File: src/rtl/ram_port_ctrl.sv
// Valid/ready bus front end for one dpram port with a 2-entry in-order response buffer.
// Define RAM_PORT_CTRL_RANGE_CHK_EN to flag out-of-window requests instead of aliasing them.
module ram_port_ctrl #(
  parameter int unsigned RAM_DEPTH = 2048,
  parameter int unsigned RAM_AW    = (RAM_DEPTH > 1) ? $clog2(RAM_DEPTH) : 1,
  parameter logic [31:0] BASE_ADDR = 32'h0000_0000
) (
  input  logic              clk,
  input  logic              rst_n,
  input  logic              req_vld,
  output logic              req_rdy,
  input  logic [31:0]       req_addr,
  input  logic              req_we,
  input  logic [3:0]        req_wem,
  input  logic [31:0]       req_wdata,
  output logic              rsp_vld,
  input  logic              rsp_rdy,
  output logic [31:0]       rsp_rdata,
  output logic              rsp_err,
  output logic              ram_en,
  output logic              ram_we,
  output logic [3:0]        ram_wem,
  output logic [RAM_AW-1:0] ram_addr,
  output logic [31:0]       ram_din,
  input  logic [31:0]       ram_dout
);

  logic [31:0] off;
  logic        range_err;
  logic        accept;
  logic        unused_off;

  assign off        = req_addr - BASE_ADDR;
  assign unused_off = ^{off[31:RAM_AW+2], off[1:0]};

`ifdef RAM_PORT_CTRL_RANGE_CHK_EN
  // One bit wider so a window ending at 4 GiB does not wrap.
  localparam logic [32:0] WinEnd = {1'b0, BASE_ADDR} + 33'(RAM_DEPTH) * 33'd4;
  assign range_err = (req_addr < BASE_ADDR) || ({1'b0, req_addr} >= WinEnd);
`else
  assign range_err = 1'b0;
`endif

  // Response path state
  logic        inflight_q, inflight_d;
  logic        if_read_q, if_read_d;
  logic        if_err_q, if_err_d;
  logic [1:0]  occ_q, occ_d;
  logic        rd_ptr_q, rd_ptr_d;
  logic        wr_ptr_q, wr_ptr_d;
  logic [31:0] buf_rdata_q [2];
  logic [31:0] buf_rdata_d [2];
  logic [1:0]  buf_err_q, buf_err_d;

  logic [1:0]  outstanding;
  logic [31:0] if_rdata;
  logic        buf_empty;
  logic        push;
  logic        pop;

  // Ready only looks at registered occupancy, never at rsp_rdy.
  assign outstanding = occ_q + {1'b0, inflight_q};
  assign req_rdy     = rst_n && (outstanding < 2'd2);
  assign accept      = req_vld && req_rdy;

  assign ram_en   = accept && !range_err;
  assign ram_we   = req_we;
  assign ram_wem  = req_wem;
  assign ram_din  = req_wdata;
  assign ram_addr = off[RAM_AW+1:2];

  assign if_rdata  = if_read_q ? ram_dout : 32'h0;
  assign buf_empty = (occ_q == 2'd0);

  always_comb begin
    rsp_vld   = !buf_empty || inflight_q;
    rsp_rdata = 32'h0;
    rsp_err   = 1'b0;
    if (!buf_empty) begin
      rsp_rdata = buf_rdata_q[rd_ptr_q];
      rsp_err   = buf_err_q[rd_ptr_q];
    end else if (inflight_q) begin
      rsp_rdata = if_rdata;
      rsp_err   = if_err_q;
    end
  end

  always_comb begin
    pop         = !buf_empty && rsp_rdy;
    // A bypassed response that is not taken this cycle must be parked.
    push        = inflight_q && !(buf_empty && rsp_rdy);
    inflight_d  = accept;
    if_read_d   = accept && !req_we && !range_err;
    if_err_d    = accept && range_err;
    rd_ptr_d    = pop ? ~rd_ptr_q : rd_ptr_q;
    wr_ptr_d    = push ? ~wr_ptr_q : wr_ptr_q;
    buf_rdata_d = buf_rdata_q;
    buf_err_d   = buf_err_q;
    if (push) begin
      buf_rdata_d[wr_ptr_q] = if_rdata;
      buf_err_d[wr_ptr_q]   = if_err_q;
    end
    unique case ({push, pop})
      2'b10:   occ_d = occ_q + 2'd1;
      2'b01:   occ_d = occ_q - 2'd1;
      default: occ_d = occ_q;
    endcase
  end

  always_ff @(posedge clk or negedge rst_n) begin
    if (!rst_n) begin
      inflight_q     <= 1'b0;
      if_read_q      <= 1'b0;
      if_err_q       <= 1'b0;
      occ_q          <= 2'd0;
      rd_ptr_q       <= 1'b0;
      wr_ptr_q       <= 1'b0;
      buf_rdata_q[0] <= 32'h0;
      buf_rdata_q[1] <= 32'h0;
      buf_err_q      <= 2'b00;
    end else begin
      inflight_q     <= inflight_d;
      if_read_q      <= if_read_d;
      if_err_q       <= if_err_d;
      occ_q          <= occ_d;
      rd_ptr_q       <= rd_ptr_d;
      wr_ptr_q       <= wr_ptr_d;
      buf_rdata_q[0] <= buf_rdata_d[0];
      buf_rdata_q[1] <= buf_rdata_d[1];
      buf_err_q      <= buf_err_d;
    end
  end

endmodule

File: config.mk
export PLATFORM = asap7
export DESIGN_NAME = ram_port_ctrl
export DESIGN_NICKNAME = d
export VERILOG_FILES = /design/src/rtl/ram_port_ctrl.sv
export SDC_FILE = /design/constraint.sdc
export NUM_CORES = 1
export LEC_CHECK = 0
export BUFFER_PORTS_ARGS = -buffer_cell BUFx2_ASAP7_75t_R
export CAP_MARGIN = 20
export CORE_MARGIN = 1.2
export CORE_UTILIZATION = 45
export CORNER = BC
export DETAILED_ROUTE_END_ITERATION = 10
export PLACE_DENSITY_LB_ADDON = 0.1
export SETUP_SLACK_MARGIN = 5.0
export SYNTH_ARGS = -nofsm -noshare
export SYNTH_HDL_FRONTEND = slang
export SYNTH_SLANG_ARGS = --single-unit
export TNS_END_PERCENT = 100
File: constraint.sdc
# times in ps, capacitances in fF
create_clock -name clk -period 283 [get_ports clk]
set_input_delay 28.3 -clock clk [delete_from_list [all_inputs] [get_ports clk]]
set_output_delay 28.3 -clock clk [all_outputs]
set_load 3 [all_outputs]
# Word-level counts from Yosys, hierarchy flattened
# Cells that the tools add are included.
# word_totals
ff_bits,72
inputBits,105
# classes
reduce_logical,14
n_eq_ne,2
mux,15
n_bitwise,6
n_addsub,3
magnitude_cmp,7
# op_table
cell,n
$mux 32,7
$bwmux 64,1
$demux 32 s1,1
$logic_and 1x1->1,8
$ge 2x2->1 const B,2
$lt 1x2->1 const B,2
$mux 1,4
$not 1->2,2
$pmux 2 s2,1
$logic_not 1->1,3
$add 2x1->2,1
$add 2x1->2 const B,1
$and 2x2->2,1
$eq 2x1->1 const B,1
$eq 2x2->1 const B,1
$logic_not 2->1,1
$lt 2x1->1 const B,1
$lt 2x2->1 const B,1
$not 1->1,2
$not 2->2,1
$reduce_bool 2->1,1
$sub 2x1->2 const B,1
$demux 1 s1,1
$ge 1x1->1 const B,1
$logic_or 1x1->1,1

# Depth between registers and ports, before layout
# Gate-level depths: netlist of the first run.
# logic_depth
depth_word,6
depth_mapped,6

# Least setup slack after synthesis of the first run
# OpenSTA, ideal clock, no wires.
# synth_timing
path_type,register to output
startpoint,register occ_q[1]
endpoint,output rsp_rdata[0]
arrival_ps,148.8
stages_incl_launch_ff,6
setup_slack_ps,105.9
t_required_ps,254.7
cell_sequence,DFFASRHQNx1 -> BUFx6f -> NAND2x2 -> NOR2x1 -> BUFx3 -> AO33x2
# synth_via
elab_chain_cells,2
# synth_lines
item,line,rtl
"start, declared",48,"logic [1:0] occ_q, occ_d;"
"start signal, assigned",115,occ_q <= 2'd0;
"start signal, assigned",125,occ_q <= occ_d;
$logic_not 2->1,73,assign buf_empty = (occ_q == 2'd0);
$mux 32,79,if (!buf_empty) begin
"end, declared",18,"output logic [31:0] rsp_rdata,"
# No other way between the ends.

# Final worst setup path of the first run
# layout_timing
startpoint,register occ_q[0]
endpoint,output rsp_rdata[29]
# Same word-level chain as after synthesis.

==> results.tsv, run 1 <==
stage	metric	value	unit
status	status	finished, final reports clean	
placement	portBuffers	73	
detailed_routing	route.detailed.drc	0	
sta	fin_crit	267	ps
worst_setup_path	critPathRequiredTime	255	ps
sta	fin_crit_sh	0.945	
detailed_routing	ant_nets	0	
floorplan	start_util	0.460	
worst_setup_path	crit_path_start_kind	register	
sta	worst_pin_slew	187	ps
power	internal_power	892	uW
cells_and_area	fin_nets	650	
power	power_frac_clock	0.194	
yosys	seq_area_frac_synth	0.415	
worst_setup_path	cp.arrival	239	ps
floorplan	num_rows	44	
global_route	grt_max_degree	73	
floorplan	core	143	um2
placement	gp_congestion	0.514	
placement	dpl.hpwl	971	um
power	power_switching	650	uW
clock_tree	cts_repair_resize_count	0	
clock_tree	clk_latency	47	ps
power	leakagePower	32.2	nW
sta	postLayoutSetupSlackWorst	15.7	ps
floorplan	dieHeight	14.5	um
clock_tree	tritoncts	done	
sta	rsz0062_at_grt	false	
flow_run	maxCapViolations	0	
worst_setup_path	path_class	reg -> out	
detailed_routing	vias	5166	
detailed_routing	drt_wl_total	1.59	mm
yosys	synth.top_cell.area_share	0.415	
yosys	synthFlopType	DFFASRHQNx1	
clock_tree	cts_sinks	72	
clock_tree	clk_path_buf_depth	2	
sta	final_max_slew_viol_count	0	
floorplan	die-area	210	um2
sta	skew	2.78	ps
floorplan	die_x	14.5	um
clock_tree	postCtsSetupRepairBufs	0	
yosys	yosysMostFrequentCell	BUFx2	
yosys	ys_ff_latch	72	
yosys	synth_async_sr_flop_share	1.00	
yosys	synth_comb_area_leader	simple AND/OR/NAND/NOR gates	
clock_tree	path_clk_slew	16	ps
power	swShare	0.422	
global_route	grt_pass1_wl	2.44	mm
yosys	synth.area.top_cells	DFFASRHQNx1 41%, OAI21x1 12%, OR5x1 11%, BUFx2 8.7%, NAND2x1 8.6%	
power	pwr_density_cell	21300	nW/um2
yosys	synth-xor-area-share	0.00487	
power	p_comb_frac	0.464	
detailed_routing	routed_via_density	8.10	
global_route	grt_usage	0.0912	
yosys	synthCells	469	
worst_setup_path	crit_path_max_fanout	12	
cells_and_area	syn_to_final_growth	10.2	%
power	seq_power_share	0.342	
global_route	grt_pass1_vias	4578	
cells_and_area	drive_gt1_frac	0.284	
clock_tree	cts_buffers	9	
sta	hold_viol	0	
cells_and_area	fin_cells	638	
worst_setup_path	cp-end-kind	output pin	
sta	tns	0	ps
cells_and_area	fin_util	0.507	
power	ir_worst_vdd	0.00450	V
yosys	yosys.area.top_type	DFFASRHQNx1	
yosys	synth_compound_area_frac	0.200	
sta	max_freq	3740	MHz
yosys	synth.top_cells.by_count	79 x BUFx2, 72 x DFFASRHQNx1, 66 x OAI21x1	
yosys	yosys.area_share.simple	0.226	
detailed_routing	avgRoutedWirePerCell	2.49	um
detailed_routing	first_pass_iters	4	
yosys	ys_warn_count	1	
floorplan	ios	189	
clock_tree	htreeDepth	3	
clock_tree	postCtsHoldBufs	2	
detailed_routing	drt_iter0_drc	125	
placement	dp.cells	619	
yosys	syn_area	65.8	um2
clock_tree	cts-root-buf	BUFx4	
yosys	synthAdderAreaFrac	0	
sta	setup_viol	0	
global_route	overflow	0	
yosys	syn_area_per_cell	0.140	um2
sta	max_slew_margin	0.414	
cells_and_area	diodes	0	
placement	dp_slack	66.6	ps
worst_hold_path	min_path_type	in -> async	
yosys	yosysUniqueCellTypes	27	
-- state kept, by name, indices dropped and copies added (netlist names) --
signal,count
buf_rdata_q,64
if_read_q,1
buf_err_q,2
rd_ptr_q,1
inflight_q,1
wr_ptr_q,1
occ_q,2
-- path summary, 6_finish.rpt --
kind / start / end / slack [ps] / depth (start not counted)
min in group clk: ram_dout[11] / buf_rdata_q[11] / 6 / 4
max reg2reg: inflight_q / buf_rdata_q[46] / 67 / 5
min reg2reg: buf_rdata_q[58] / buf_rdata_q[58] / 38 / 1
max in group asynchronous: rst_n / buf_rdata_q[34] / 215 / 3
min: rst_n / buf_rdata_q[46] / 2 / 3
max: occ_q[0] / rsp_rdata[29] / 16 / 5
-- power by group through the flow --
stage / registers [mW] / clock network, mW / logic, mW
after floorplan: 0.528 / 0 / 0.604
final: 0.527 / 0.300 / 0.715
after global routing: 0.534 / 0.316 / 0.748
after detailed placement: 0.536 / 0 / 0.714
after global placement: 0.534 / 0 / 0.710
after CTS: 0.527 / 0.303 / 0.717
-- per-layer routing --
layer  global-route usage  vias up  wire, um
M7                      0        -         0
M6               0.000911        0         0
M5                 0.0357       10        80
M4                 0.0267      127       171
M3                  0.164      400       733
M2                  0.223     2876       605
M1                      -     1753         -
-- placed cells by master, fill, tap and decap left out, types with 3 or more instances in the layout --
cell         count
AND3x1           5
AO33x2          31
BUFx2           78
BUFx3           19
BUFx4            9
DFFASRHQNx1     72
INVx1           40
NAND2x1         65
NOR2x1           4
OA21x2           3
OAI21x1         66
OR5x1           64
TIEHIx1         72
-- cell families after synthesis --
logic type / Yosys count
simple gates: 146
buf+inv: 143
compound gates: 105
flops: 72
xor+xnor: 2
other cells: 1
-- area by class of cell --
| class | count | area (um2) |
|---|---|---|
| timing repair buffer | 97 | 7.49 |
| sequential | 72 | 27.3 |
| clock buffer | 15 | 1.88 |
| clock inverter | 1 | 0.0729 |
| tie | 72 | 3.15 |
| multi-input combinational | 253 | 28.3 |
| fill | 789 | 70.5 |
| inverter | 40 | 1.75 |
| tap | 88 | 2.57 |
-- critical path, stage by stage (launching register included) --
cell and delay (ps):
DFFASRHQNx1 59, NAND2x2 15, NOR2x1 32, BUFx3 32, AO33x2 34, BUFx2 18
-- per-stage QoR --
stage / instance area, um2 / hold slack, ps / power, mW
detailed placement: 70.4 / 38.3 / 1.25
global route: 72.6 / 3.98 / 1.60
floorplan: 68.9 / 11.4 / 1.13
global placement: 70.4 / 38.1 / 1.24
CTS: 72.5 / 4.87 / 1.55
finish: 72.6 / 1.74 / 1.54
(Power assumes the default switching activity.)
==> inputs of run 2 (changes only) <==
CORE_MARGIN = not set   (was 1.2)
==> results.tsv, run 2 (synthesis gave the netlist of run 1 again) <==
stage	metric	value	unit	change
status	status	finished, final reports clean		unchanged
clock_tree	htreeDepth	3		unchanged
global_route	grt_max_degree	73		unchanged
global_route	overflow	0		unchanged
clock_tree	cts-root-buf	BUFx4		unchanged
floorplan	die_x	14.1	um	was 14.5 um
power	swShare	0.414		was 0.422
sta	max_slew_margin	0.518		was 0.414
power	p_comb_frac	0.453		was 0.464
cells_and_area	top_register	buf_rdata_q		unchanged
cells_and_area	syn_to_final_growth	10.5	%	was 10.2%
global_route	grt_pass1_wl	2.43	mm	was 2.44 mm
power	power_frac_clock	0.213		was 0.194
detailed_routing	ant_nets	0		unchanged
worst_setup_path	cp.arrival	240	ps	was 239 ps
cells_and_area	diodes	0		unchanged
placement	portBuffers	73		unchanged
clock_tree	postCtsSetupRepairBufs	0		unchanged
sta	skew	2.62	ps	was 2.78 ps
detailed_routing	first_pass_iters	4		unchanged
placement	dpl.hpwl	955	um	was 971 um
worst_setup_path	crit_path_max_incr_delay	51	ps	was 59 ps
clock_tree	tritoncts	done		unchanged
sta	hold_viol	0		unchanged
cells_and_area	fin_util	0.509		was 0.507
sta	fin_crit_sh	0.947		was 0.945
worst_setup_path	crit_chain	NAND2x2 -> NOR2x1 -> BUFx3 -> AO33x2 -> BUFx2		unchanged
power	power_switching	653	uW	was 650 uW
sta	tns	0	ps	unchanged
global_route	grt_pass1_vias	4593		was 4578
detailed_routing	avgRoutedWirePerCell	2.45	um	was 2.49 um
sta	postLayoutSetupSlackWorst	15.0	ps	was 15.7 ps
clock_tree	path_clk_slew	17	ps	was 16 ps
detailed_routing	route.detailed.drc	0		unchanged
worst_setup_path	reg2reg_slack	56	ps	was 67 ps
sta	fin_crit	268	ps	was 267 ps
clock_tree	cts_buffers	9		unchanged
sta	final_max_slew_viol_count	0		unchanged
placement	dp_slack	65.2	ps	was 66.6 ps
placement	gp_congestion	0.535		was 0.514
detailed_routing	drt_iter0_drc	189		was 125
cells_and_area	reg_top3	buf_rdata_q (64), buf_err_q (2), occ_q (2)		unchanged
cells_and_area	final_common_cell	BUFx2		unchanged
worst_setup_path	crit_path_start_kind	register		unchanged
power	ir_worst_vdd	0.00454	V	was 0.00450 V
sta	setup_viol	0		unchanged
worst_setup_path	critPathRequiredTime	255	ps	about the same
floorplan	num_rows	44		unchanged
global_route	grt_usage	0.0975		was 0.0912
cells_and_area	drive_gt1_frac	0.281		was 0.284
power	leakagePower	32.5	nW	was 32.2 nW
worst_setup_path	crit_path_max_fanout	20		was 12
worst_setup_path	path_class	reg -> out		unchanged
sta	worst_pin_slew	154	ps	was 187 ps
power	internal_power	924	uW	was 892 uW
flow_run	maxCapViolations	0		unchanged
clock_tree	clk_path_buf_depth	2		unchanged
placement	placed_cell_area	70.3	um2	was 70.4 um2
cells_and_area	layout_common_cells	77 x BUFx2, 72 x DFFASRHQNx1, 72 x TIEHIx1		was 78 x BUFx2, 72 x DFFASRHQNx1, 72 x TIEHIx1
placement	dp.cells	617		was 619
power	pwr_density_cell	21700	nW/um2	was 21300 nW/um2
cells_and_area	fin_nets	648		was 650
sta	rsz0062_at_grt	false		unchanged
floorplan	dieHeight	14.1	um	was 14.5 um
floorplan	die-area	199	um2	was 210 um2
cells_and_area	largest_reg_flops	64		unchanged
floorplan	ios	189		unchanged
power	seq_power_share	0.334		was 0.342
floorplan	start_util	0.460		unchanged
clock_tree	clk_latency	47	ps	about the same
detailed_routing	drt_wl_total	1.56	mm	was 1.59 mm
worst_hold_path	min_path_type	in -> async		unchanged
sta	max_freq	3730	MHz	was 3740 MHz
worst_setup_path	crit_slowest_cell	DFFASRHQNx1		unchanged
detailed_routing	routed_via_density	7.94		was 8.10
clock_tree	cts_sinks	72		unchanged
cells_and_area	fin_cells	636		was 638
cells_and_area	stdcell_area	72.8	um2	was 72.6 um2
worst_setup_path	cp-end-kind	output pin		unchanged
detailed_routing	vias	5049		was 5166
floorplan	core	143	um2	unchanged
==> run 2: changes by cell type in the layout (fill, tap and decap cells not counted) <==
cell    delta
BUFx12     +1
BUFx2      -1
BUFx3      -5
BUFx4      +1
BUFx6f     +2
BUFx8      +1
INVx3      -1
==> run 2: cell type report <==
class / count / area (um2)
clock buffer: 16 / 2.22
timing repair buffer: 95 / 7.45
tap: 88 / 2.57
sequential: 72 / 27.3
tie: 72 / 3.15
multi-input combinational: 253 / 28.3
inverter: 40 / 1.75
fill: 789 / 70.3
==> run 2: stage by stage <==
step	power, mW	hold slack (ps)
global route	1.63	4.03
detailed placement	1.25	38.4
CTS	1.58	4.67
floorplan	1.13	11.4
global placement	1.24	38.0
finish	1.58	3.12
==> run 2: power by group through the flow <==
stage	clock [mW]	sequential (mW)	combinational [mW]
CTS	0.338	0.527	0.713
global route	0.348	0.533	0.747
floorplan	0	0.528	0.604
global placement	0	0.533	0.707
detailed placement	0	0.535	0.712
finish	0.336	0.527	0.715
==> run 2: timing repair <==
item	CTS	global route
hold buffers	2	1
gates resized for setup	0	1
hold endpoints to repair	2	2
endpoints found under the setup margin	0	1
==> run 2: worst paths after layout <==
check	from	end	cells past startpoint
setup reg to reg	occ_q[0]	buf_rdata_q[40]	5
min in group clk	req_vld	inflight_q	3
hold / removal	rst_n	buf_rdata_q[18]	3
hold reg to reg	buf_rdata_q[48]	buf_rdata_q[48]	1
setup / recovery	occ_q[1]	rsp_rdata[20]	5
max in group asynchronous	rst_n	buf_rdata_q[9]	3
==> run 2: worst max-delay path, delay by kind of cell (launching register included) <==
family,cells,cell delay (ps)
flip-flops,1,51
buffers and inverters,2,52
AO/OA/AOI/OAI,1,39
AND/OR/NAND/NOR,2,44
==> run 2: per-layer routing <==
metal	vias up	wire (um)	global-route usage
M1	1749	-	-
M5	12	77	0.0382
M2	2820	595	0.233
M7	-	0	0
M4	134	153	0.0269
M3	334	729	0.180
M6	0	2	0.00295
==> inputs of run 3 (changes only) <==
CORE_MARGIN = 2   (was not set)
==> results.tsv, run 3 (synthesis gave the netlist of run 1 again) <==
stage	metric	value	unit	change
detailed_routing	routed_via_density	8.00		was 7.94
power	leakagePower	31.6	nW	was 32.5 nW
flow_run	maxCapViolations	0		unchanged
sta	max_slew_margin	0.634		was 0.518
clock_tree	cts_buffers	9		unchanged
cells_and_area	largest_reg_flops	64		unchanged
sta	fin_crit	252	ps	was 268 ps
sta	setup_viol	0		unchanged
global_route	grt.m3_usage	0.139		was 0.180
global_route	grtUsagem4	0.0385		was 0.0269
global_route	grt_pass1_wl	2.54	mm	was 2.43 mm
cells_and_area	fin_nets	646		was 648
status	status	finished, final reports clean		unchanged
worst_setup_path	cp-end-kind	output pin		unchanged
power	ir_worst_vdd	0.00379	V	was 0.00454 V
cells_and_area	final_common_cell	BUFx2		unchanged
global_route	grt_busiest_layer	M2		unchanged
detailed_routing	drt_iter0_drc	161		was 189
worst_setup_path	critPathRequiredTime	255	ps	about the same
sta	rsz0062_at_grt	false		unchanged
worst_setup_path	r2r_start	occ_q[0]		unchanged
worst_setup_path	reg2reg_slack	54	ps	was 56 ps
clock_tree	clk_path_buf_depth	2		unchanged
clock_tree	cts-root-buf	BUFx4		unchanged
detailed_routing	ant_nets	0		unchanged
cells_and_area	top_register	buf_rdata_q		unchanged
worst_setup_path	reg2regPathDepth	5		unchanged
global_route	m2_usage	0.162		was 0.233
worst_hold_path	min_path_type	in -> async		unchanged
placement	dpl.hpwl	1.07	mm	was 955 um
floorplan	die-area	259	um2	was 199 um2
global_route	grt_usage	0.0765		was 0.0975
floorplan	ios	189		unchanged
cells_and_area	reg_top3	buf_rdata_q (64), buf_err_q (2), occ_q (2)		unchanged
cells_and_area	regArea	27.3	um2	unchanged
sta	max_freq	3960	MHz	was 3730 MHz
detailed_routing	vias	5075		was 5049
clock_tree	htreeDepth	3		unchanged
global_route	grt_pass1_vias	4579		was 4593
worst_setup_path	path_class	reg -> out		unchanged
sta	fin_crit_sh	0.891		was 0.947
detailed_routing	drt_wl_total	1.69	mm	was 1.56 mm
clock_tree	path_clk_slew	16	ps	was 17 ps
floorplan	dieHeight	16.1	um	was 14.1 um
floorplan	die_x	16.1	um	was 14.1 um
cells_and_area	drive_gt1_frac	0.278		was 0.281
worst_setup_path	cp.arrival	224	ps	was 240 ps
clock_tree	clk_latency	46	ps	was 47 ps
sta	tns	0	ps	unchanged
worst_setup_path	crit_path_start_kind	register		unchanged
placement	gp_congestion	0.541		was 0.535
clock_tree	cts_sinks	72		unchanged
power	pwr_density_cell	20700	nW/um2	was 21700 nW/um2
sta	worst_pin_slew	117	ps	was 154 ps
cells_and_area	syn_to_final_growth	9.21	%	was 10.5%
detailed_routing	avgRoutedWirePerCell	2.66	um	was 2.45 um
sta	hold_viol	0		unchanged
worst_setup_path	crit_path_max_fanout	22		was 20
sta	final_max_slew_viol_count	0		unchanged
global_route	overflow	0		unchanged
clock_tree	postCtsSetupRepairBufs	0		unchanged
cells_and_area	fillCellCount	828		was 789
sta	timing.hold.ws	2.89	ps	was 3.12 ps
cells_and_area	diodes	0		unchanged
clock_tree	tritoncts	done		unchanged
worst_setup_path	r2r_end	buf_rdata_q[3]		was buf_rdata_q[40]
sta	skew	2.48	ps	was 2.62 ps
floorplan	start_util	0.460		unchanged
detailed_routing	first_pass_iters	4		unchanged
floorplan	core	143	um2	unchanged
placement	portBuffers	73		unchanged
cells_and_area	multi_input_area	28.3	um2	unchanged
cells_and_area	stdcell_area	71.9	um2	was 72.8 um2
floorplan	num_rows	44		unchanged
global_route	grt_max_degree	73		unchanged
cells_and_area	layout_common_cells	81 x BUFx2, 72 x DFFASRHQNx1, 72 x TIEHIx1		was 77 x BUFx2, 72 x DFFASRHQNx1, 72 x TIEHIx1
placement	placed_cell_area	70.2	um2	was 70.3 um2
detailed_routing	route.detailed.drc	0		unchanged
[run 3: how the worst max path moves through the flow]
stage	slack, ps	to	start
5_1_grt	23	rsp_rdata[28]	occ_q[1]
3_5_place_dp	72	buf_rdata_q[4]	occ_q[0]
6_report	31	rsp_rdata[3]	occ_q[1]
3_3_place_gp	74	buf_rdata_q[4]	occ_q[0]
4_1_cts	31	rsp_rdata[27]	occ_q[1]
2_1_floorplan	106	rsp_rdata[0]	occ_q[1]
[run 3: area by class of cell]
cell class,count,share of cell area
Sequential cell,72,0.380
Tie cell,72,0.0438
Clock buffer,16,0.0213
Timing Repair Buffer,93,0.101
Multi-Input combinational cell,253,0.394
Inverter,40,0.0243
Tap cell,88,0.0357
[run 3: what timing repair did]
| item | in CTS | in global routing |
|---|---|---|
| hold endpoints to repair | 2 | 0 |
| resized for setup | 0 | 0 |
| hold buffers | 2 | 0 |
[run 3: critical path, cell delays in order, from the launching register on]
cell,delay (ps)
DFFASRHQNx1,50
NAND2x2,15
NOR2x1,26
BUFx6f,29
AO33x2,34
BUFx2,18
[run 3: where the power goes]
| group | switching (mW) | internal [mW] | total (mW) |
|---|---|---|---|
| clock | 0.129 | 0.118 | 0.247 |
| combinational | 0.420 | 0.299 | 0.719 |
| sequential | 0.0958 | 0.430 | 0.526 |
| total | 0.645 | 0.847 | 1.49 |
[run 3: stage by stage]
stage	power [mW]	util	instances	setup slack, ps
2_1_floorplan	1.13	-	540	106
3_3_place_gp	1.25	0.491	616	73.9
3_5_place_dp	1.25	0.491	616	72.3
4_1_cts	1.50	0.503	634	31.0
5_1_grt	1.55	0.503	634	23.3
6_report	1.49	0.503	634	30.8
[run 3: per-layer routing]
layer / vias up / wire length (um)
M7: - / 0
M6: 0 / 0
M5: 6 / 117
M4: 144 / 217
M3: 355 / 759
M2: 2825 / 594
M1: 1745 / -
